This run uses the ASAP7 PDK with modified .lib files. The gates' delay, capacitance and power values were changed, so the results differ from those of the original ASAP7. The other PDK files (.lef, .gds, wire RC) are unchanged.

`config.mk`:
```
export PLATFORM = asap7
export DESIGN_NAME = neuron_sequencer
export DESIGN_NICKNAME = d
export VERILOG_FILES = /design/src/rtl/neuron_pkg.sv /design/src/rtl/neuron_sequencer_weight_rf.sv /design/src/rtl/neuron_sequencer.sv
export SDC_FILE = /design/constraint.sdc
export NUM_CORES = 1
export LEC_CHECK = 0
export BUFFER_PORTS_ARGS = -buffer_cell BUFx2_ASAP7_75t_R
export CAP_MARGIN = 5
export CORE_MARGIN = 1.5
export CORE_UTILIZATION = 61
export CORNER = WC
export CTS_CLUSTER_SIZE = 24
export DETAILED_ROUTE_END_ITERATION = 6
export PLACE_DENSITY = 0.87
export REMOVE_ABC_BUFFERS = 1
export SYNTH_ARGS = -nofsm -noshare
export SYNTH_HDL_FRONTEND = slang
export SYNTH_SLANG_ARGS = --single-unit
export WC_NLDM_LIB_FILES = /design/modified/asap7sc7p5t_AO_RVT_SS_nldm_211120.lib /design/modified/asap7sc7p5t_INVBUF_RVT_SS_nldm_220122.lib /design/modified/asap7sc7p5t_OA_RVT_SS_nldm_211120.lib /design/modified/asap7sc7p5t_SIMPLE_RVT_SS_nldm_211120.lib /design/modified/asap7sc7p5t_SEQ_RVT_SS_nldm_220123.lib
```
`constraint.sdc`:
```
# times in ps, capacitances in fF
create_clock -name clk -period 960 [get_ports clk]
set_input_delay 192 -clock clk [delete_from_list [all_inputs] [get_ports clk]]
set_output_delay 192 -clock clk [all_outputs]
set_load 1 [all_outputs]
```
`src/rtl/neuron_pkg.sv`:
```
`default_nettype none
// ============================================================================
// Module      : neuron_pkg
// Description : Shared defaults and the sequencer state encoding for one neuron.
// Revision    : 1.0 - initial release
// ============================================================================
package neuron_pkg;

  localparam int c_DEFAULT_DW = 8;

  typedef enum logic [2:0] {
    CLEAR   = 3'd0,
    RUN     = 3'd1,
    FLUSH   = 3'd2,
    CAPTURE = 3'd3,
    OUT     = 3'd4
  } seq_state_e;

endpackage
`default_nettype wire

```
`src/rtl/neuron_sequencer_weight_rf.sv`:
```
`default_nettype none
// ============================================================================
// Module      : weight_rf
// Description : N_INPUTS x DW weight register file, one write port and one
//               combinational read port; out-of-range writes match no entry.
// Revision    : 1.0 - initial release
// ============================================================================
module weight_rf
  import neuron_pkg::*;
#(
  parameter  int N_INPUTS = 4,
  parameter  int DW       = c_DEFAULT_DW,
  localparam int AW       = $clog2(N_INPUTS)
) (
  input  logic          clk,
  input  logic          rst,
  input  logic          i_wr_en,
  input  logic [AW-1:0] i_wr_addr,
  input  logic [DW-1:0] i_wr_data,
  input  logic [AW-1:0] i_rd_addr,
  output logic [DW-1:0] o_rd_data
);

  logic [DW-1:0] r_mem [N_INPUTS];

  always_ff @(posedge clk or negedge rst) begin
    if (!rst) begin
      for (int i = 0; i < N_INPUTS; i++) r_mem[i] <= '0;
    end else begin
      for (int i = 0; i < N_INPUTS; i++) begin
        if (i_wr_en && (i_wr_addr == AW'(i))) r_mem[i] <= i_wr_data;
      end
    end
  end

  // Same-cycle write and read returns the old entry.
  assign o_rd_data = r_mem[i_rd_addr];

endmodule
`default_nettype wire

```
`src/rtl/neuron_sequencer.sv`:
```
`default_nettype none
// ============================================================================
// Module      : neuron_sequencer
// Description : Streams an input vector into the accumulator with per-index
//               weights and bias, then captures and offers the result.
// Revision    : 1.0 - initial release
// ============================================================================
module neuron_sequencer
  import neuron_pkg::*;
#(
  parameter  int N_INPUTS = 4,
  parameter  int DW       = c_DEFAULT_DW,
  localparam int AW       = $clog2(N_INPUTS)
) (
  input  logic          clk,
  input  logic          rst,
  input  logic          w_wr_en,
  input  logic [AW-1:0] w_wr_addr,
  input  logic [DW-1:0] w_wr_data,
  input  logic          bias_wr_en,
  input  logic [DW-1:0] bias_wr_data,
  input  logic          in_valid,
  output logic          in_ready,
  input  logic [DW-1:0] in_data,
  output logic          acc_clr,
  output logic          acc_en,
  output logic [DW-1:0] acc_x,
  output logic [DW-1:0] acc_weight,
  output logic [DW-1:0] acc_bias,
  input  logic [DW-1:0] acc_accu,
  output logic          out_valid,
  input  logic          out_ready,
  output logic [DW-1:0] out_data
);

  seq_state_e    r_state;
  seq_state_e    w_state_nxt;
  logic [AW-1:0] r_idx;
  logic          w_accept;
  logic          w_last;
  logic [DW-1:0] w_rd_weight;
  logic          r_acc_en;
  logic [DW-1:0] r_acc_x;
  logic [DW-1:0] r_acc_weight;
  logic [DW-1:0] r_bias;
  logic          r_out_valid;
  logic [DW-1:0] r_out_data;

  weight_rf #(
    .N_INPUTS (N_INPUTS),
    .DW       (DW)
  ) u_weight_rf (
    .clk       (clk),
    .rst       (rst),
    .i_wr_en   (w_wr_en),
    .i_wr_addr (w_wr_addr),
    .i_wr_data (w_wr_data),
    .i_rd_addr (r_idx),
    .o_rd_data (w_rd_weight)
  );

  assign w_accept = in_valid && (r_state == RUN);
  assign w_last   = (r_idx == AW'(N_INPUTS - 1));

  always_comb begin
    w_state_nxt = r_state;
    case (r_state)
      CLEAR:   w_state_nxt = RUN;
      RUN:     if (w_accept && w_last) w_state_nxt = FLUSH;
      FLUSH:   w_state_nxt = CAPTURE;
      CAPTURE: w_state_nxt = OUT;
      OUT:     if (r_out_valid && out_ready) w_state_nxt = CLEAR;
      default: w_state_nxt = CLEAR;
    endcase
  end

  always_ff @(posedge clk or negedge rst) begin
    if (!rst) r_state <= CLEAR;
    else      r_state <= w_state_nxt;
  end

  always_ff @(posedge clk or negedge rst) begin
    if (!rst) begin
      r_idx <= '0;
    end else if (r_state == CLEAR) begin
      r_idx <= '0;
    end else if (w_accept) begin
      r_idx <= w_last ? '0 : r_idx + 1'b1;
    end
  end

  // acc_en follows the accept by one cycle, which also covers the FLUSH cycle.
  always_ff @(posedge clk or negedge rst) begin
    if (!rst) begin
      r_acc_en     <= 1'b0;
      r_acc_x      <= '0;
      r_acc_weight <= '0;
    end else begin
      r_acc_en <= w_accept;
      if (w_accept) begin
        r_acc_x      <= in_data;
        r_acc_weight <= w_rd_weight;
      end
    end
  end

  always_ff @(posedge clk or negedge rst) begin
    if (!rst)            r_bias <= '0;
    else if (bias_wr_en) r_bias <= bias_wr_data;
  end

  always_ff @(posedge clk or negedge rst) begin
    if (!rst) begin
      r_out_valid <= 1'b0;
      r_out_data  <= '0;
    end else if (r_state == CAPTURE) begin
      r_out_valid <= 1'b1;
      r_out_data  <= acc_accu;
    end else if ((r_state == OUT) && r_out_valid && out_ready) begin
      r_out_valid <= 1'b0;
    end
  end

  assign in_ready   = (r_state == RUN);
  assign acc_clr    = (r_state == CLEAR);
  assign acc_en     = r_acc_en;
  assign acc_x      = r_acc_x;
  assign acc_weight = r_acc_weight;
  assign acc_bias   = r_bias;
  assign out_valid  = r_out_valid;
  assign out_data   = r_out_data;

endmodule
`default_nettype wire

```
`asap7_excerpts/config.mk`:
```
# Some lines of asap7/config.mk
# The design's config.mk overrides what is set with ?=.
export DONT_USE_CELLS          = *x1p*_ASAP7* *xp*_ASAP7*
export DONT_USE_CELLS          += SDF* ICG*
export IO_PLACER_H             ?= M4
export IO_PLACER_V             ?= M5
export MIN_ROUTING_LAYER       ?= M2
export MIN_CLK_ROUTING_LAYER   ?= M4
export MAX_ROUTING_LAYER       ?= M7
```
`asap7_excerpts/tech.lef`:
```
# Some lines of asap7/lef/asap7_tech_1x_201209.lef
LAYER M2
  TYPE ROUTING ;
  DIRECTION HORIZONTAL ;
  WIDTH 0.018 ;
  PITCH 0.045 0.036 ;
END M2
LAYER M3
  TYPE ROUTING ;
  DIRECTION VERTICAL ;
  PITCH 0.036 ;
  WIDTH 0.018 ;
END M3
LAYER M4
  TYPE ROUTING ;
  DIRECTION HORIZONTAL ;
  PITCH 0.048 ;
  WIDTH 0.024 ;
END M4
LAYER M5
  TYPE ROUTING ;
  DIRECTION VERTICAL ;
  PITCH 0.048 ;
  WIDTH 0.024 ;
END M5
LAYER M6
  TYPE ROUTING ;
  DIRECTION HORIZONTAL ;
  PITCH 0.064 ;
  WIDTH 0.032 ;
END M6
LAYER M7
  TYPE ROUTING ;
  DIRECTION VERTICAL ;
  PITCH 0.064 ;
  WIDTH 0.032 ;
  TYPE ROUTING ;
  DIRECTION VERTICAL ;
END M7
# Some lines of asap7/lef/asap7sc7p5t_28_R_1x_220121a.lef
SITE asap7sc7p5t
  CLASS CORE ;
  SIZE 0.054 BY 0.270 ;
END asap7sc7p5t
```
`asap7_excerpts/setRC.tcl`:
```
# Some lines of asap7/setRC.tcl
# kohm/um and fF/um, for estimates until the routed wires are extracted.
set_layer_rc -layer M2 -resistance 4.62311E-02 -capacitance 1.84542E-01
set_layer_rc -layer M3 -resistance 3.63251E-02 -capacitance 1.53955E-01
set_layer_rc -layer M4 -resistance 2.03083E-02 -capacitance 1.89434E-01
set_layer_rc -layer M5 -resistance 1.93005E-02 -capacitance 1.71593E-01
set_layer_rc -layer M6 -resistance 1.18619E-02 -capacitance 1.76146E-01
set_layer_rc -layer M7 -resistance 1.25311E-02 -capacitance 1.47030E-01
set_wire_rc -signal -resistance 3.23151E-02 -capacitance 1.73323E-01
set_wire_rc -clock -resistance 5.13971E-02 -capacitance 1.44549E-01
```
`asap7_excerpts/modified/cells.lib`:
```
/* modified .lib (not the original values) */
/* An excerpt, not the whole library; the values are the modified ones that the flow read. It holds,
   for a selection of cell families, the type with the most instances after synthesis (run 1). Some
   cells of the worst setup path after layout (run 1) are included. Delay tables are given for some
   arcs of that path, cut to the rows and columns near its slews and loads. The other tables are
   samples, cut to their first index points. Units and nominal conditions, the same in each file,
   are given once. Everything else is left out. */
/* /design/modified/asap7sc7p5t_AO_RVT_SS_nldm_211120.lib (modified) */
library (asap7sc7p5t_AO_RVT_SS_nldm_211120) {
  delay_model : table_lookup;
  capacitive_load_unit (1,ff);
  leakage_power_unit : "1pW";
  time_unit : "1ps";
  voltage_unit : "1V";
  nom_voltage : 0.63;
  lu_table_template (delay_template_7x7_x1) {
    variable_1 : input_net_transition;
    variable_2 : total_output_net_capacitance;
  }
  power_lut_template (power_template_7x7_x1) {
    variable_1 : input_transition_time;
    variable_2 : total_output_net_capacitance;
  }
  cell (AO21x1_ASAP7_75t_R) {
    area : 0.08748;
    leakage_power () {
      value : 2887.98;
    }
    pin (Y) {
      direction : output;
      function : "(A1 * A2) + (B)";
      timing () {
        related_pin : "A1";
        timing_sense : positive_unate;
        timing_type : combinational;
        cell_rise (delay_template_7x7_x1) {
          index_1 ("5, 10");
          index_2 ("0.72, 1.44");
          values ( \
            "19.1337, 23.2052", \
            "20.1128, 24.1868" \
          );
        }
      }
      internal_power () {
        related_pin : "B";
        when : "(!A1 * !A2)";
        rise_power (power_template_7x7_x1) {
          index_1 ("5, 10");
          index_2 ("0.72, 1.44");
          values ( \
            "0.0974295, 0.100626", \
            "0.0946073, 0.0979271" \
          );
        }
      }
    }
    pin (A1) {
      direction : input;
      capacitance : 0.391025;
    }
    pin (A2) {
      direction : input;
      capacitance : 0.401472;
    }
    pin (B) {
      direction : input;
      capacitance : 0.402147;
    }
  }
}
/* /design/modified/asap7sc7p5t_INVBUF_RVT_SS_nldm_220122.lib (modified) */
library (asap7sc7p5t_INVBUF_RVT_SS_nldm_211120) {
  lu_table_template (delay_template_7x7_x1) {
    variable_1 : input_net_transition;
    variable_2 : total_output_net_capacitance;
  }
  power_lut_template (power_template_7x7_x1) {
    variable_1 : input_transition_time;
    variable_2 : total_output_net_capacitance;
  }
  cell (BUFx2_ASAP7_75t_R) {
    area : 0.0729;
    leakage_power () {
      value : 2753.41;
    }
    pin (Y) {
      direction : output;
      function : "A";
      timing () {
        related_pin : "A";
        timing_sense : positive_unate;
        timing_type : combinational;
        cell_fall (delay_template_7x7_x1) {
          index_1 ("40, 80");
          index_2 ("1.44, 2.88, 5.76");
          values ( \
            "37.9897, 42.4132, 49.8886", \
            "48.5318, 53.2484, 61.0115" \
          );
        }
      }
      internal_power () {
        related_pin : "A";
        rise_power (power_template_7x7_x1) {
          index_1 ("5, 10, 20");
          index_2 ("1.44, 2.88, 5.76");
          values ( \
            "0.154735, 0.161783, 0.167299", \
            "0.152596, 0.159408, 0.164982", \
            "0.14789, 0.153662, 0.159547" \
          );
        }
      }
    }
    pin (A) {
      direction : input;
      capacitance : 0.460915;
    }
  }
  cell (INVx1_ASAP7_75t_R) {
    area : 0.04374;
    leakage_power () {
      value : 990.021;
    }
    pin (Y) {
      direction : output;
      function : "!A";
      timing () {
        related_pin : "A";
        timing_sense : negative_unate;
        timing_type : combinational;
        cell_rise (delay_template_7x7_x1) {
          index_1 ("5, 10");
          index_2 ("0.72, 1.44, 2.88");
          values ( \
            "10.4328, 15.3545, 25.0726", \
            "12.2908, 17.2464, 26.9757" \
          );
        }
      }
    }
    pin (A) {
      direction : input;
      capacitance : 0.578766;
    }
  }
}
/* /design/modified/asap7sc7p5t_OA_RVT_SS_nldm_211120.lib (modified) */
library (asap7sc7p5t_OA_RVT_SS_nldm_211120) {
  lu_table_template (delay_template_7x7_x1) {
    variable_1 : input_net_transition;
    variable_2 : total_output_net_capacitance;
  }
  cell (OA211x2_ASAP7_75t_R) {
    area : 0.11664;
    leakage_power () {
      value : 2761.01;
    }
    pin (Y) {
      direction : output;
      function : "(A1 * B * C) + (A2 * B * C)";
      timing () {
        related_pin : "A1";
        timing_sense : positive_unate;
        timing_type : combinational;
        cell_rise (delay_template_7x7_x1) {
          index_1 ("5, 10");
          index_2 ("1.44, 2.88, 5.76");
          values ( \
            "27.2404, 31.938, 39.8015", \
            "28.2394, 32.9255, 40.7985" \
          );
        }
      }
    }
    pin (A1) {
      direction : input;
      capacitance : 0.371065;
    }
    pin (A2) {
      direction : input;
      capacitance : 0.39475;
    }
    pin (B) {
      direction : input;
      capacitance : 0.299252;
    }
    pin (C) {
      direction : input;
      capacitance : 0.307628;
    }
  }
}
/* /design/modified/asap7sc7p5t_SIMPLE_RVT_SS_nldm_211120.lib (modified) */
library (asap7sc7p5t_SIMPLE_RVT_SS_nldm_211120) {
  lu_table_template (delay_template_7x7_x1) {
    variable_1 : input_net_transition;
    variable_2 : total_output_net_capacitance;
  }
  cell (AND2x2_ASAP7_75t_R) {
    area : 0.08748;
    leakage_power () {
      value : 2664.98;
    }
    pin (Y) {
      direction : output;
      function : "(A * B)";
      timing () {
        related_pin : "A";
        timing_sense : positive_unate;
        timing_type : combinational;
        cell_rise (delay_template_7x7_x1) {
          index_1 ("5, 10, 20");
          index_2 ("1.44, 2.88, 5.76");
          values ( \
            "22.9486, 27.55, 35.6546", \
            "24.105, 28.7042, 36.8144", \
            "26.2295, 30.8143, 38.922" \
          );
        }
      }
    }
    pin (A) {
      direction : input;
      capacitance : 0.389322;
    }
    pin (B) {
      direction : input;
      capacitance : 0.426638;
    }
  }
  cell (NAND2x1_ASAP7_75t_R) {
    area : 0.08748;
    leakage_power () {
      value : 958.706;
    }
    pin (Y) {
      direction : output;
      function : "(!A) + (!B)";
    }
    pin (A) {
      direction : input;
      capacitance : 1.02664;
    }
    pin (B) {
      direction : input;
      capacitance : 1.02613;
    }
  }
  cell (NAND2x2_ASAP7_75t_R) {
    area : 0.1458;
    pin (Y) {
      direction : output;
      function : "(!A) + (!B)";
      timing () {
        related_pin : "B";
        timing_sense : negative_unate;
        timing_type : combinational;
        cell_rise (delay_template_7x7_x1) {
          index_1 ("40, 80, 160");
          index_2 ("1.44, 2.88");
          values ( \
            "19.3131, 24.5493", \
            "25.7547, 32.7864", \
            "34.4937, 44.2814" \
          );
        }
      }
    }
    pin (A) {
      direction : input;
      capacitance : 1.98825;
    }
    pin (B) {
      direction : input;
      capacitance : 2.12115;
    }
  }
  cell (NOR2x1_ASAP7_75t_R) {
    area : 0.08748;
    leakage_power () {
      value : 2191.1;
    }
    pin (Y) {
      direction : output;
      function : "(!A * !B)";
      timing () {
        related_pin : "B";
        timing_sense : negative_unate;
        timing_type : combinational;
        cell_fall (delay_template_7x7_x1) {
          index_1 ("20, 40");
          index_2 ("0.72, 1.44");
          values ( \
            "18.5512, 23.1372", \
            "24.7172, 30.962" \
          );
        }
      }
    }
    pin (A) {
      direction : input;
      capacitance : 0.695752;
    }
    pin (B) {
      direction : input;
      capacitance : 0.707184;
    }
  }
  cell (OR3x1_ASAP7_75t_R) {
    area : 0.08748;
    leakage_power () {
      value : 2091.03;
    }
    pin (Y) {
      direction : output;
      function : "(A) + (B) + (C)";
      timing () {
        related_pin : "A";
        timing_sense : positive_unate;
        timing_type : combinational;
        cell_rise (delay_template_7x7_x1) {
          index_1 ("5, 10");
          index_2 ("0.72, 1.44");
          values ( \
            "18.4808, 23.1626", \
            "20.1562, 24.861" \
          );
        }
      }
    }
    pin (A) {
      direction : input;
      capacitance : 0.565654;
    }
    pin (B) {
      direction : input;
      capacitance : 0.52623;
    }
    pin (C) {
      direction : input;
      capacitance : 0.526767;
    }
  }
  cell (TIEHIx1_ASAP7_75t_R) {
    area : 0.04374;
    leakage_power () {
      value : 2.08776;
    }
    pin (H) {
      direction : output;
      function : "1";
    }
  }
  cell (XNOR2x2_ASAP7_75t_R) {
    area : 0.16038;
    leakage_power () {
      value : 5313.54;
    }
    pin (Y) {
      direction : output;
      function : "(A * B) + (!A * !B)";
      timing () {
        related_pin : "A";
        timing_sense : positive_unate;
        timing_type : combinational;
        when : "B";
        cell_rise (delay_template_7x7_x1) {
          index_1 ("5, 10");
          index_2 ("1.44, 2.88");
          values ( \
            "38.3488, 45.4261", \
            "39.9403, 47.0201" \
          );
        }
      }
    }
    pin (A) {
      direction : input;
      capacitance : 0.712731;
    }
    pin (B) {
      direction : input;
      capacitance : 0.678445;
    }
  }
}
/* /design/modified/asap7sc7p5t_SEQ_RVT_SS_nldm_220123.lib (modified) */
library (asap7sc7p5t_SEQ_RVT_SS_nldm_220123) {
  lu_table_template (delay_template_7x7) {
    variable_1 : input_net_transition;
    variable_2 : total_output_net_capacitance;
  }
  power_lut_template (passive_power_template_7x1) {
    variable_1 : input_transition_time;
  }
  cell (DFFASRHQNx1_ASAP7_75t_R) {
    area : 0.37908;
    leakage_power () {
      value : 6326.94;
    }
    pin (QN) {
      direction : output;
      function : "IQN";
      timing () {
        related_pin : "CLK";
        timing_sense : non_unate;
        timing_type : rising_edge;
        cell_fall (delay_template_7x7) {
          index_1 ("20, 40, 80");
          index_2 ("2.88, 5.76");
          values ( \
            "87.5464, 103.982", \
            "93.0776, 109.502", \
            "101.92, 118.362" \
          );
        }
      }
    }
    pin (CLK) {
      direction : input;
      capacitance : 0.425302;
      internal_power () {
        when : "(!D * !RESETN * !SETN * !QN)";
        rise_power (passive_power_template_7x1) {
          index_1 ("5, 10, 20");
          values ( \
            "0.159201, 0.158022, 0.156155" \
          );
        }
      }
    }
    pin (D) {
      direction : input;
      capacitance : 0.517255;
    }
    pin (RESETN) {
      direction : input;
      capacitance : 0.689944;
    }
    pin (SETN) {
      direction : input;
      capacitance : 1.00588;
    }
    ff (IQN,IQNN) {
      clear : "!SETN";
      clocked_on : "CLK";
      next_state : "!D";
      preset : "!RESETN";
    }
  }
}
```
Results with the modified .lib:
# Word-level counts from Yosys, hierarchy flattened
# Index checks and enable logic that the tools add are counted.
dict set report word_totals {
  register_bits 71
  input_bits 40
  output_inout_bits 36
  word_cells 50
}
dict set report classes {
  add_sub_neg 1
  magnitude_cmp 1
  n_eq_ne 10
  n_mux 11
  bitwise 1
  reduce_logical 14
}
# cell n
set ops {}
lappend ops {{$bmux 8 s2} 1}
lappend ops {{$mux 8} 2}
lappend ops {{$pmux 3 s5} 1}
lappend ops {{$logic_and 1x1->1} 9}
lappend ops {{$eq 2x2->1 const B} 3}
lappend ops {{$eq 3x2->1 const B} 2}
lappend ops {{$mux 2} 3}
lappend ops {{$mux 3} 2}
lappend ops {{$reduce_bool 2->1} 2}
lappend ops {{$eq 3x1->1 const B} 1}
lappend ops {{$eq 3x3->1 const B} 1}
lappend ops {{$ge 3x3->1 const B} 1}
lappend ops {{$logic_not 3->1} 1}
lappend ops {{$not 2->3} 1}
lappend ops {{$add 2x1->2 const B} 1}
lappend ops {{$eq 2x1->1 const B} 1}
lappend ops {{$logic_not 2->1} 1}
lappend ops {{$mux 1} 2}
lappend ops {{$ne 2x1->1 const B} 1}
lappend ops {{$ne 2x2->1 const B} 1}
lappend ops {{$reduce_and 2->1} 1}

# Longest topological paths before layout
# Gate-level depths: netlist (run 1).
dict set report logic_depth {
  ltp_word 5
  ltp_mapped 7
  ltp_nobuf 5
}

# Cells and area by module
# Synthesis (run 1) repeated with hierarchy kept, for this count alone.
dict set report unflattened {
  cells_unflattened 442
  area_unflattened_um2 58.101
}
# module n_inst cells_per_inst area_each_um2 seq_area_each_um2
set modules_own_cells {}
lappend modules_own_cells {neuron_sequencer 1 221 29.904 14.784}
lappend modules_own_cells {weight_rf 1 221 28.198 12.131}

# Worst setup path after synthesis (run 1)
# OpenSTA, ideal clock, no wires.
dict set report synth_timing {
  path_type {input-to-reg}
  startpoint {input in_valid}
  endpoint {register r_idx[0]}
  setup_ps 28.9
  arrival_ps 389.0
  t_required_ps 931.1
  path_slack_ps 542.2
  stages 5
  path_buffers 0
  cell_sequence {INVx1 OR3x2 INVx4 XNOR2x2 NOR2x1}
}
dict set report synth_between {
  elab_chain_cells 2
}
# item line
set synth_rtl {}
lappend synth_rtl {{from (decl)} neuron_sequencer.sv:22} ;# input logic in_valid,
lappend synth_rtl {{$logic_and 1x1->1} neuron_sequencer.sv:62} ;# assign w_accept = in_valid && (r_state == RUN);
lappend synth_rtl {{$reduce_bool 2->1 (no source line)} -}
lappend synth_rtl {{to (signal assigned)} neuron_sequencer.sv:88} ;# r_idx <= w_last ? '0 : r_idx + 1'b1;
lappend synth_rtl {{to (decl)} neuron_sequencer.sv:38} ;# logic [AW-1:0] r_idx;
# Every way passes these cells.
# A chain may end at the register's enable or synchronous reset.

# Final worst setup path (run 1)
dict set report layout_timing {
  startpoint {register r_state[2]}
  endpoint {output in_ready}
}
dict set report layout_between {
  elab_chain_cells 1
}
# item line
set layout_rtl {}
lappend layout_rtl {{from (decl)} neuron_sequencer.sv:36} ;# seq_state_e r_state;
lappend layout_rtl {{from (signal assigned)} neuron_sequencer.sv:79} ;# else r_state <= w_state_nxt;
lappend layout_rtl {{$eq 3x1->1} neuron_sequencer.sv:124} ;# assign in_ready = (r_state == RUN);
lappend layout_rtl {{to (decl)} neuron_sequencer.sv:23} ;# output logic in_ready,
# Every way passes these cells.

# The excerpt's cells in the synthesized netlist (run 1)
# lib_cell n total_area_um2
set synth_cells_by_type {}
lappend synth_cells_by_type {BUFx2 79 5.759}
lappend synth_cells_by_type {DFFASRHQNx1 71 26.915}
lappend synth_cells_by_type {INVx1 61 2.668}
lappend synth_cells_by_type {AO21x1 52 4.549}
lappend synth_cells_by_type {NOR2x1 34 2.974}
lappend synth_cells_by_type {NAND2x1 25 2.187}
lappend synth_cells_by_type {OA211x2 17 1.983}
lappend synth_cells_by_type {AND2x2 17 1.487}
lappend synth_cells_by_type {OR3x1 12 1.050}
lappend synth_cells_by_type {XNOR2x2 1 0.160}
lappend synth_cells_by_type {NAND2x2 1 0.146}
lappend synth_cells_by_type {TIEHIx1 1 0.044}
lappend synth_cells_by_type {{types not in the excerpt (12)} 36 4.053}
lappend synth_cells_by_type {total 407 53.975}

# Worst setup path after layout (run 1), arc by arc
# With extracted wires. A load is pins plus wire; the timer also models wire resistance, so a delay can differ from the table's value at that load.
dict set report layout_launch {
  path_type {reg-to-output}
  launch_clock_arrival_ps 86.9
}
# lib_cell arc edges input_wire_delay_ps in_slew_ps fanout load_cap_fF cell_delay_ps out_arrival_ps
set layout_path_arcs {}
lappend layout_path_arcs {DFFASRHQNx1 {CLK to QN} {rise to fall} 0.0 47.7 7 5.69 110.1 197.0}
lappend layout_path_arcs {NAND2x2 {B to Y} {fall to rise} 1.4 71.2 4 2.38 28.6 227.0}
lappend layout_path_arcs {NOR2x1 {B to Y} {rise to fall} 0.2 33.2 2 1.19 26.3 253.4}
lappend layout_path_arcs {BUFx2 {A to Y} {fall to fall} 0.1 40.9 1 1.14 37.3 290.8}
dict set report layout_path_end {
  arrival_ps 290.9
  t_required_ps 768.0
  path_slack_ps 477.1
}

Results with the modified .lib:
==> results of run 1 <==
[final timing paths]
kind                                                           to  slack (ps)
max in group asynchronous        u_weight_rf.r_mem[8]$_DFFE_PN0P_         680
worst min-delay path            u_weight_rf.r_mem[12]$_DFFE_PN0P_          78
worst min register to register  u_weight_rf.r_mem[12]$_DFFE_PN0P_          78
min in group asynchronous                 out_data[0]$_DFFE_PN0P_         115
worst max-delay path                                     in_ready         477
worst max register to register               r_idx[0]$_DFFE_PN0P_         570
[metal layers]
layer	GRT usage, %	part of all wire [%]	up-vias
M7	0	0	-
M6	0	0	0
M5	2.32	3.4	0
M4	3.06	14	33
M3	14.0	46	219
M2	17.4	36	1741
M1	-	-	1274
[layout by cell type (no fill, tap or decap), types with 2 or more instances in the layout]
cell,count
BUFx2,86
DFFASRHQNx1,71
TIEHIx1,71
INVx1,61
AO21x1,52
NOR2x1,34
NAND2x1,25
OA211x2,17
OA21x2,17
AND2x2,17
OR3x1,12
AND3x1,4
INVx3,3
BUFx3,3
AO22x1,2
[sequential cells by signal (all words and copies together) (netlist names)]
| register | cells |
|---|---|
| u_weight_rf.r_mem | 32 |
| acc_bias | 8 |
| acc_weight | 8 |
| acc_x | 8 |
| out_data | 8 |
| r_state | 3 |
| r_idx | 2 |
| acc_en | 1 |
| out_valid | 1 |
[critical path: cells and delay by family, from the launching register on]
family | cells | cell delay (ps)
flip-flops | 1 | 110
AND/OR/NAND/NOR | 2 | 55
buffers and inverters | 1 | 37
[power groups by stage]
| stage | Sequential, W | Combinational, W | Clock (W) |
|---|---|---|---|
| after floorplan | 0.0000808 | 0.0000671 | 0 |
| after global placement | 0.0000787 | 0.0000973 | 0 |
| after CTS | 0.0000779 | 0.0000994 | 0.0000360 |
| final | 0.0000777 | 0.0000985 | 0.0000355 |
| after detailed placement | 0.0000792 | 0.0000990 | 0 |
| after global routing | 0.0000789 | 0.000105 | 0.0000382 |
[kinds of logic (layout without fill, tap and decap cells)]
family                 Yosys count  count (layout)  synth area share (%)
XOR/XNOR                         1               1                 0.297
flip-flops                      71              71                  49.9
AND/OR/NAND/NOR                 97              97                  16.1
buffers and inverters          149             155                  17.9
AO/OA/AOI/OAI                   88              88                  15.8
other                            1              71                0.0810
[layout make-up]
cell class | instances | area share, %
inverter | 62 | 4.67
clock buffer | 13 | 1.68
tap | 68 | 3.36
clock inverter | 3 | 0.371
tie | 71 | 5.26
sequential | 71 | 45.6
timing repair buffer | 77 | 9.59
multi-input combinational | 186 | 29.4
[through the flow]
| step | hold WS (ps) | utilization [%] | setup slack [ps] | instances |
|---|---|---|---|---|
| 2_1_floorplan | 77.0 | - | 519 | 390 |
| 3_3_place_gp | 79.1 | 67.4 | 468 | 535 |
| 3_5_place_dp | 79.6 | 67.4 | 461 | 535 |
| 4_1_cts | 77.8 | 68.8 | 476 | 551 |
| 5_1_grt | 80.7 | 68.8 | 458 | 551 |
| 6_report | 77.7 | 68.8 | 477 | 551 |
==> implementation parameters, run 1 <==
Parameter                              Value

CTS
  CTS resizes    0
  Worst-path clk slew    48 ps
  Number of buffers inserted during clock tree synthesis    9
  Clock latency on the worst-skew pair    88 ps
  Buffer depth of the longest clock path    2
  Clock sinks    71
  CTS tree    done
  Hold-fix buffers, CTS    0
  Root buffer selected by CTS    BUFx2
  Post-CTS repair timing setup buffer count    0
  H-tree levels    3

Timing
  Total negative slack    0 ps
  Setup violators final    0
  Tcrit/Tclk final    50.3%
  Slew Limit Headroom    31.4%
  Upper clock frequency limit    2070 MHz
  Clock period minus worst slack    483 ps
  Clock skew    8.10 ps
  Total count of hold-check failures in the final report    0
  Setup repair after global routing missed its margin    false
  Slew at the pin closest to its max-slew limit    220 ps
  Final slew viol count    0

Drt
  Drt total wl    909 um
  Detailed router's first-iteration violation count    54
  Average routed wire per standard cell    1.65 um
  Via count    3,267
  Final routed DRC violation total    0
  Number of iterations in the first detailed-routing pass    4
  Post-route antenna net violation count    0
  M3 Routed Length    421 um
  M2 wire length    324 um
  Average vias per placed instance    5.93
  M4 WL post-DR    131 um

Floorplanning
  Y dimension of the die    12.4 um
  Horizontal extent of the die    12.4 um
  Site row count    34
  # IOs    76
  Core region area    85.8 um^2
  Initial standard-cell utilization of the core    62.9%
  Die footprint    154 um^2

Critical path
  Logic depth of the worst register-to-register path    5
  Crit path max fanout    7
  Startpoint types    flip-flop
  Reg-to-reg critical path startpoint    r_state[2]$_DFFE_PN0P_
  Library cell contributing the largest single delay on the critical path    DFFASRHQNx1
  Endpoint kind of the worst setup timing path    output port
  Launch point of the worst path    r_state[2]$_DFFE_PN0P_
  Crit path required time    768 ps
  Delay of the slowest cell on the worst path    110 ps
  Critical path data arrival time    291 ps
  Critical path, cell by cell    NAND2x2 -> NOR2x1 -> BUFx2
  Startpoint-to-endpoint class of the critical path    flip-flop to output port

Power
  Worst-case vdd ir drop    1.37 mV
  Switching share of power    35.2%
  Leakage power    735 nW
  Seq pwr share    36.7%
  Switching power summed over all nets    0.0000745 W
  Cell internal power dissipation    0.000136 W
  Design Power    0.000212 W
  Power density normalized to cell area    3590 nW/um^2
  Part of the power in the clock network    16.8%
  Combinational share of power    46.5%

Synth
  Leading post-synthesis cells by instance count    BUFx2, DFFASRHQNx1, INVx1
  Yosys cell types    24
  Biggest area contributors in the synthesized netlist    DFFASRHQNx1, BUFx2, AO21x1, NOR2x1, INVx1
  Flip-flop and latch count after synthesis    71
  Post-synthesis async set-or-reset flop share    100%
  Largest area contributor in the synthesized netlist    DFFASRHQNx1
  Seq/Total Area, Yosys    49.9%
  Post-synth design cell area    54.0 um^2
  Area share of the leading cell type in the synthesized netlist    49.9%
  Post-Synthesis Cells    407
  Count leader, synth    BUFx2
  Primary flip-flop cell chosen by synthesis mapping    DFFASRHQNx1
  Synth Warn #    1
  Post-synthesis area per instance    0.133 um^2

Layout
  Total of fill cells in the finished design    454
  Area of combinational cells with multiple inputs    17.4 um^2
  Layout overhead on the synthesized area    9.29%
  Proportion of layout cells with a drive suffix above 1    31.1%
  Post-route design area    59.0 um^2
  Inserted Diodes    0
  Post-layout net count    518
  Combined flip-flop and latch cell area    26.9 um^2

Global route
  Number of global-route vias before repair    3,110
  Maximum number of pins on one net before global-route repair    46
  Global-route wire length before repair    1490 um
  Combined global-route utilization of all metal layers    7.43%
  GRT overflow    0

Placed design
  Number of buffers inserted by port buffering    75
  DPL Wire Length    679 um
  Routability-driven placement congestion ratio    0.523
  Instance area at placement    57.8 um^2

Status
  Outcome    complete, no violations

Hold path
  Critical hold path startpoint    u_weight_rf.r_mem[12]$_DFFE_PN0P_
  Tightest Hold Check Type    flip-flop to flip-flop
  Hold Crit Depth    2

Run
  Max Cap Violations    0
Note: power is estimated with default switching activity, not from simulation.
==> inputs of run 2 (changes only) <==
--- a/config.mk
+++ b/config.mk
@@ -5,14 +5,15 @@
 export SDC_FILE = /design/constraint.sdc
 export NUM_CORES = 1
 export LEC_CHECK = 0
+export ABC_AREA = 1
 export BUFFER_PORTS_ARGS = -buffer_cell BUFx2_ASAP7_75t_R
 export CAP_MARGIN = 5
 export CORE_MARGIN = 1.5
-export CORE_UTILIZATION = 61
+export CORE_UTILIZATION = 51
 export CORNER = WC
 export CTS_CLUSTER_SIZE = 24
 export DETAILED_ROUTE_END_ITERATION = 6
-export PLACE_DENSITY = 0.87
+export PLACE_DENSITY = 0.78
 export REMOVE_ABC_BUFFERS = 1
 export SYNTH_ARGS = -nofsm -noshare
 export SYNTH_HDL_FRONTEND = slang
==> constraint.sdc (replaced) <==
# times in ps, capacitances in fF
create_clock -name clk -period 410 [get_ports clk]
set_input_delay 82 -clock clk [delete_from_list [all_inputs] [get_ports clk]]
set_output_delay 82 -clock clk [all_outputs]
set_load 1 [all_outputs]
Results with the modified .lib:
==> implementation parameters, run 2 <==
Parameter                              Value

Placed design
  DPL Wire Length    754 um
  Number of buffers inserted by port buffering    75
  Routability-driven placement congestion ratio    0.511

Synth
  Seq/Total Area, Yosys    48.0%
  Leading post-synthesis cells by instance count    INVx1, DFFASRHQNx1, NAND2x1
  Area share of and/or/nand/nor cells after synthesis    13.9%
  Compound-Gate Fraction of Synth Area    22.4%
  Flip-flop and latch count after synthesis    71
  Primary flip-flop cell chosen by synthesis mapping    DFFASRHQNx1
  Share of the synthesized netlist area taken by xor and xnor gates    0.286%
  Post-synthesis async set-or-reset flop share    100%
  Largest family of logic cells by synthesized area    compound AO/OA/AOI/OAI gates
  Arithmetic-cell share of the synthesized area counting full adders, half adders and majority gates    0%
  Area share of the leading cell type in the synthesized netlist    48.0%
  Synth Warn #    1
  Post-synth design cell area    56.1 um^2
  Biggest area contributors in the synthesized netlist    DFFASRHQNx1, OAI21x1, NAND2x1, INVx1, BUFx2
  Count leader, synth    INVx1
  Post-Synthesis Cells    413
  Yosys cell types    27
  Post-synthesis area per instance    0.136 um^2
  Largest area contributor in the synthesized netlist    DFFASRHQNx1

Critical path
  Critical path, cell by cell    INVx3 -> AND3x2 -> BUFx2
  Startpoint types    flip-flop
  Startpoint-to-endpoint class of the critical path    flip-flop to output port
  Delay of the slowest cell on the worst path    99 ps
  Endpoint kind of the worst setup timing path    output port
  Crit path required time    328 ps
  Critical path data arrival time    309 ps
  Library cell contributing the largest single delay on the critical path    DFFASRHQNx1
  Crit path max fanout    5
  Flop2flop setup slack    113 ps

Run
  Max Cap Violations    0

Timing
  Setup violators final    0
  Clock skew    10.3 ps
  Slew at the pin closest to its max-slew limit    200 ps
  Final slew viol count    0
  Total negative slack    0 ps
  Total count of hold-check failures in the final report    0
  Upper clock frequency limit    2560 MHz
  Slew Limit Headroom    37.4%
  Setup repair after global routing missed its margin    false
  Tcrit/Tclk final    95.3%
  Clock period minus worst slack    391 ps

Global route
  GRT overflow    0
  Combined global-route utilization of all metal layers    6.89%
  Maximum number of pins on one net before global-route repair    30
  Global-route wire length before repair    1630 um
  Number of global-route vias before repair    3,474

Layout
  Largest reg by FF count    u_weight_rf.r_mem
  Flip-flop count of the largest register after layout    32
  Inserted Diodes    0
  Most frequent cells in the layout    BUFx2, INVx1, DFFASRHQNx1, TIEHIx1, NAND2x1
  Post-layout net count    563
  Proportion of layout cells with a drive suffix above 1    25.6%
  Commonest non-fill, non-tap cell in the layout    BUFx2
  Post-Route Utilization    59.7%
  Layout overhead on the synthesized area    14.4%

Drt
  Drt total wl    998 um
  Post-route antenna net violation count    0
  Number of iterations in the first detailed-routing pass    4
  Via count    3,579
  Average vias per placed instance    5.93
  Average routed wire per standard cell    1.65 um
  Final routed DRC violation total    0
  Detailed router's first-iteration violation count    92

Power
  Worst-case vdd ir drop    5.05 mV
  Leakage power    763 nW
  Switching power summed over all nets    0.000244 W
  Seq pwr share    32.9%
  Combinational share of power    51.0%
  Switching share of power    43.3%
  Cell internal power dissipation    0.000318 W
  Part of the power in the clock network    16.1%
  Power density normalized to cell area    8770 nW/um^2

CTS
  CTS tree    done
  CTS resizes    0
  Number of buffers inserted during clock tree synthesis    9
  Root buffer selected by CTS    BUFx2
  Clock sinks    71
  Buffer depth of the longest clock path    2
  Worst-path clk slew    52 ps
  H-tree levels    3
  Clock latency on the worst-skew pair    91 ps

Floorplanning
  Horizontal extent of the die    13.5 um
  Initial standard-cell utilization of the core    52.2%
  Site row count    38
  Core region area    107 um^2
  Die footprint    182 um^2
  Y dimension of the die    13.5 um
  # IOs    76

Hold path
  Tightest Hold Check Type    primary input to async pin

Status
  Outcome    complete, no violations
[run 2: cell count changes after synthesis, sizes merged, moves of 16 or more]
cell / before / now
BUF: 87 / 55
OAI21: 0 / 50
AO21: 52 / 17
NOR2: 34 / 17
AOI21: 0 / 16
AND2: 18 / 2
OA211: 17 / 0
NAND2: 26 / 60
INV: 62 / 84
[run 2: logic make-up (layout without fill, tap and decap cells)]
logic type	after synthesis	in the layout
compound gates	113	113
xor+xnor	1	1
buf+inv	139	184
flops	71	71
other cells	1	71
simple gates	88	88
[run 2: power groups by stage]
stage / Combinational [W] / Sequential, W / Clock [W]
finish: 0.000287 / 0.000185 / 0.0000906
global route: 0.000306 / 0.000188 / 0.0000971
CTS: 0.000287 / 0.000186 / 0.0000921
detailed placement: 0.000286 / 0.000189 / 0
global placement: 0.000281 / 0.000187 / 0
floorplan: 0.000196 / 0.000196 / 0
[run 2: final timing paths]
kind	start	endpoint	cells past startpoint
max	r_state[0]$_DFFE_PN0P_	in_ready	3
max reg2reg	r_state[1]$_DFFE_PN0P_	r_state[2]$_DFFE_PN0P_	4
min in group clk	in_data[0]	acc_x[0]$_DFFE_PN0P_	3
min	rst	out_data[1]$_DFFE_PN0P_	1
min reg2reg	out_data[4]$_DFFE_PN0P_	out_data[4]$_DFFE_PN0P_	1
max in group asynchronous	rst	acc_weight[3]$_DFFE_PN0P_	2
[run 2: worst max-delay path, delay by kind of cell (launching register included)]
family | cells | cell delay [ps]
and+or+nand+nor | 1 | 56
DFF | 1 | 99
buffers and inverters | 2 | 64
[run 2: what timing repair did]
item | CTS | global route
hold endpoints to repair | 0 | 2
setup buffers | 0 | 1
endpoints found under the setup margin | 0 | 1
hold buffers | 0 | 2
[run 2: through the flow]
step / instance area, um^2 / power [W] / worst slack, ps / cells / hold slack [ps]
floorplan: 54.3 / 0.000392 / 73.9 / 428 / 58.9
global placement: 62.6 / 0.000469 / 110 / 585 / 60.2
detailed placement: 62.6 / 0.000475 / 98.4 / 585 / 60.6
CTS: 63.9 / 0.000565 / 6.75 / 601 / 5.03
global route: 64.2 / 0.000591 / 3.50 / 604 / 0.0790
finish: 64.2 / 0.000563 / 19.4 / 604 / 8.55
[run 2: layout make-up]
cell class / count / area [um^2]
Clock inverter: 4 / 0.335
Clock buffer: 12 / 1.01
Tap cell: 76 / 2.22
Timing Repair Buffer: 84 / 6.30
Tie cell: 71 / 3.11
Multi-Input combinational cell: 202 / 20.5
Fill cell: 560 / 43.3
Inverter: 84 / 3.81
Sequential cell: 71 / 26.9
[run 2: layer usage]
metal,vias to the layer above,wire [um],track usage (%)
M1,1378,-,-
M2,1971,394,15.3
M3,192,476,13.9
M4,38,86,1.95
M5,0,40,2.63
M6,0,0,0
M7,-,0,0
==> inputs of run 3 (changes only) <==
--- a/config.mk
+++ b/config.mk
@@ -9,13 +9,15 @@
 export BUFFER_PORTS_ARGS = -buffer_cell BUFx2_ASAP7_75t_R
 export CAP_MARGIN = 5
 export CORE_MARGIN = 1.5
-export CORE_UTILIZATION = 51
+export CORE_UTILIZATION = 52
 export CORNER = WC
 export CTS_CLUSTER_SIZE = 24
 export DETAILED_ROUTE_END_ITERATION = 6
-export PLACE_DENSITY = 0.78
+export PLACE_DENSITY = 0.79
 export REMOVE_ABC_BUFFERS = 1
 export SYNTH_ARGS = -nofsm -noshare
 export SYNTH_HDL_FRONTEND = slang
+export SYNTH_HIERARCHICAL = 1
+export SYNTH_MINIMUM_KEEP_SIZE = 0
 export SYNTH_SLANG_ARGS = --single-unit
 export WC_NLDM_LIB_FILES = /design/modified/asap7sc7p5t_AO_RVT_SS_nldm_211120.lib /design/modified/asap7sc7p5t_INVBUF_RVT_SS_nldm_220122.lib /design/modified/asap7sc7p5t_OA_RVT_SS_nldm_211120.lib /design/modified/asap7sc7p5t_SIMPLE_RVT_SS_nldm_211120.lib /design/modified/asap7sc7p5t_SEQ_RVT_SS_nldm_220123.lib
Results with the modified .lib:
==> implementation parameters, run 3 <==
Parameter                              Value

Drt
  Detailed router's first-iteration violation count    97
  M2 wire length    390 um
  Number of iterations in the first detailed-routing pass    3
  Via count    3,744
  Average vias per placed instance    6.08
  Final routed DRC violation total    0
  M3 Routed Length    502 um
  Post-route antenna net violation count    0
  M4 WL post-DR    88 um
  Drt total wl    1040 um
  Average routed wire per standard cell    1.68 um

CTS
  Clock sinks    71
  H-tree levels    3
  Number of buffers inserted during clock tree synthesis    9
  Buffer depth of the longest clock path    2
  Hold-fix buffers, CTS    0
  Worst-path clk slew    50 ps
  Root buffer selected by CTS    BUFx2
  Clock latency on the worst-skew pair    88 ps
  CTS tree    done

Critical path
  Delay of the slowest cell on the worst path    109 ps
  Critical path data arrival time    307 ps
  Endpoint kind of the worst setup timing path    output port
  Critical path, cell by cell    AND3x1 -> BUFx2
  Startpoint types    flip-flop
  Crit path max fanout    9
  Startpoint-to-endpoint class of the critical path    flip-flop to output port
  Library cell contributing the largest single delay on the critical path    DFFASRHQNx1
  Crit path required time    328 ps

Floorplanning
  Y dimension of the die    13.5 um
  Initial standard-cell utilization of the core    53.5%
  Die footprint    183 um^2
  # IOs    76
  Core region area    108 um^2
  Horizontal extent of the die    13.5 um
  Site row count    38

Global route
  Combined global-route utilization of all metal layers    7.25%
  Global route hottest layer    M2
  Maximum number of pins on one net before global-route repair    41
  Global-route wire length before repair    1720 um
  GR Util M2    16.6%
  M3 usage    14.0%
  GRT overflow    0
  M4 usage in global routing    1.90%
  Number of global-route vias before repair    3,580

Layout
  Commonest non-fill, non-tap cell in the layout    OAI21x1
  Inserted Diodes    0
  Largest reg by FF count    u_weight_rf/r_mem
  Layout overhead on the synthesized area    15.7%
  Flip-flop count of the largest register after layout    32
  Post-layout net count    576
  Proportion of layout cells with a drive suffix above 1    24.4%
  Most frequent cells in the layout    OAI21x1, INVx1, BUFx2

Synth
  Leading post-synthesis cells by instance count    OAI21x1, INVx1, DFFASRHQNx1
  Post-Synthesis Cells    402
  Post-synthesis area per instance    0.144 um^2
  Synth Warn #    33
  Yosys cell types    28
  Post-synthesis async set-or-reset flop share    100%
  Flip-flop and latch count after synthesis    71
  Biggest area contributors in the synthesized netlist    DFFASRHQNx1, OAI21x1, INVx1, OAI22x1, AND2x2
  Primary flip-flop cell chosen by synthesis mapping    DFFASRHQNx1
  Post-synth design cell area    57.8 um^2
  Seq/Total Area, Yosys    46.5%
  Count leader, synth    OAI21x1
  Largest area contributor in the synthesized netlist    DFFASRHQNx1
  Area share of the leading cell type in the synthesized netlist    46.5%

Status
  Outcome    complete, no violations

Timing
  Upper clock frequency limit    2570 MHz
  Clock period minus worst slack    389 ps
  Clock skew    8.06 ps
  Final slew viol count    0
  Worst-case setup margin in the final layout    20.9 ps
  Setup repair after global routing missed its margin    false
  Total count of hold-check failures in the final report    0
  Total negative slack    0 ps
  Setup violators final    0
  Tcrit/Tclk final    94.9%
  Slew Limit Headroom    41.4%
  Slew at the pin closest to its max-slew limit    188 ps

Power
  Worst-case vdd ir drop    6.46 mV
  Power density normalized to cell area    8400 nW/um^2
  Leakage power    772 nW
  Design Power    0.000562 W

Placed design
  Routability-driven placement congestion ratio    0.525
  DPL Wire Length    784 um
  Post-place setup slack    71.7 ps
  Number of buffers inserted by port buffering    75

Run
  Max Cap Violations    0

Hold path
  Tightest Hold Check Type    primary input to flip-flop
run 3: changes by cell type after synthesis, moves of 16 or more:
cell     change
AOI21x1     -16
OA21x2      -24
NAND2x1     -45
INVx1       +16
BUFx2       -28
OAI21x1     +71
run 3: cell families (layout without fill, tap and decap cells):
logic type | after synthesis | after routing | share of synthesized area, %
AND/OR/NAND/NOR | 52 | 52 | 9.10
flip-flops | 71 | 71 | 46.5
AO/OA/AOI/OAI | 145 | 145 | 29.6
other | 2 | 71 | 0.151
buffers and inverters | 131 | 200 | 14.3
XOR/XNOR | 1 | 1 | 0.277
run 3: path summary, 6_finish.rpt:
path / startpoint / to / slack, ps / cells after the start
min in group asynchronous: rst / acc_weight[3]$_DFFE_PN0P_ / 12 / 1
worst min register to register: out_valid$_DFFE_PN0P_ / out_valid$_DFFE_PN0P_ / 59 / 1
worst max-delay path: r_state[2]$_DFFE_PN0P_ / in_ready / 21 / 2
max in group asynchronous: rst / u_weight_rf/r_mem[18]$_DFFE_PN0P_ / 269 / 2
worst min-delay path: in_data[5] / acc_x[5]$_DFFE_PN0P_ / 10 / 3
worst max register to register: r_state[1]$_DFFE_PN0P_ / r_state[2]$_DFFE_PN0P_ / 62 / 3
run 3: area by class of cell:
class / count / area (um^2)
Clock buffer: 12 / 1.01
Clock inverter: 3 / 0.204
Fill cell: 580 / 41.2
Inverter: 102 / 4.67
Multi-Input combinational cell: 198 / 22.5
Sequential cell: 71 / 26.9
Tap cell: 76 / 2.22
Tie cell: 71 / 3.11
Timing Repair Buffer: 83 / 6.24
run 3: per-layer routing:
metal | vias up | share of wire, %
M7 | - | 0
M6 | 0 | 0
M5 | 0 | 5.1
M4 | 57 | 8.5
M3 | 219 | 49
M2 | 2032 | 38
M1 | 1436 | -
run 3: through the flow:
step	utilization [%]	cells	hold WS [ps]	instance area, um^2
floorplan	-	442	58.2	57.2
global placement	60.7	600	60.8	65.6
finish	61.9	616	9.65	66.9
global route	61.9	616	0.257	66.9
detailed placement	60.7	600	60.9	65.6
CTS	61.9	616	5.65	66.9
run 3: power breakdown:
| group | switching, W | internal, W |
|---|---|---|
| Clock | 0.0000518 | 0.0000327 |
| Sequential | 0.0000271 | 0.000155 |
| Combinational | 0.000171 | 0.000124 |
run 3: worst max-delay path, delay by kind of cell (launching register included):
kind	cells	cell delay, ps
AND/OR/NAND/NOR	1	68
buffers and inverters	1	42
flip-flops	1	109
run 3: timing repair:
item | CTS | global route
gates resized for setup | 0 | 0
setup buffers | 1 | 0
endpoints found under the setup margin | 1 | 0
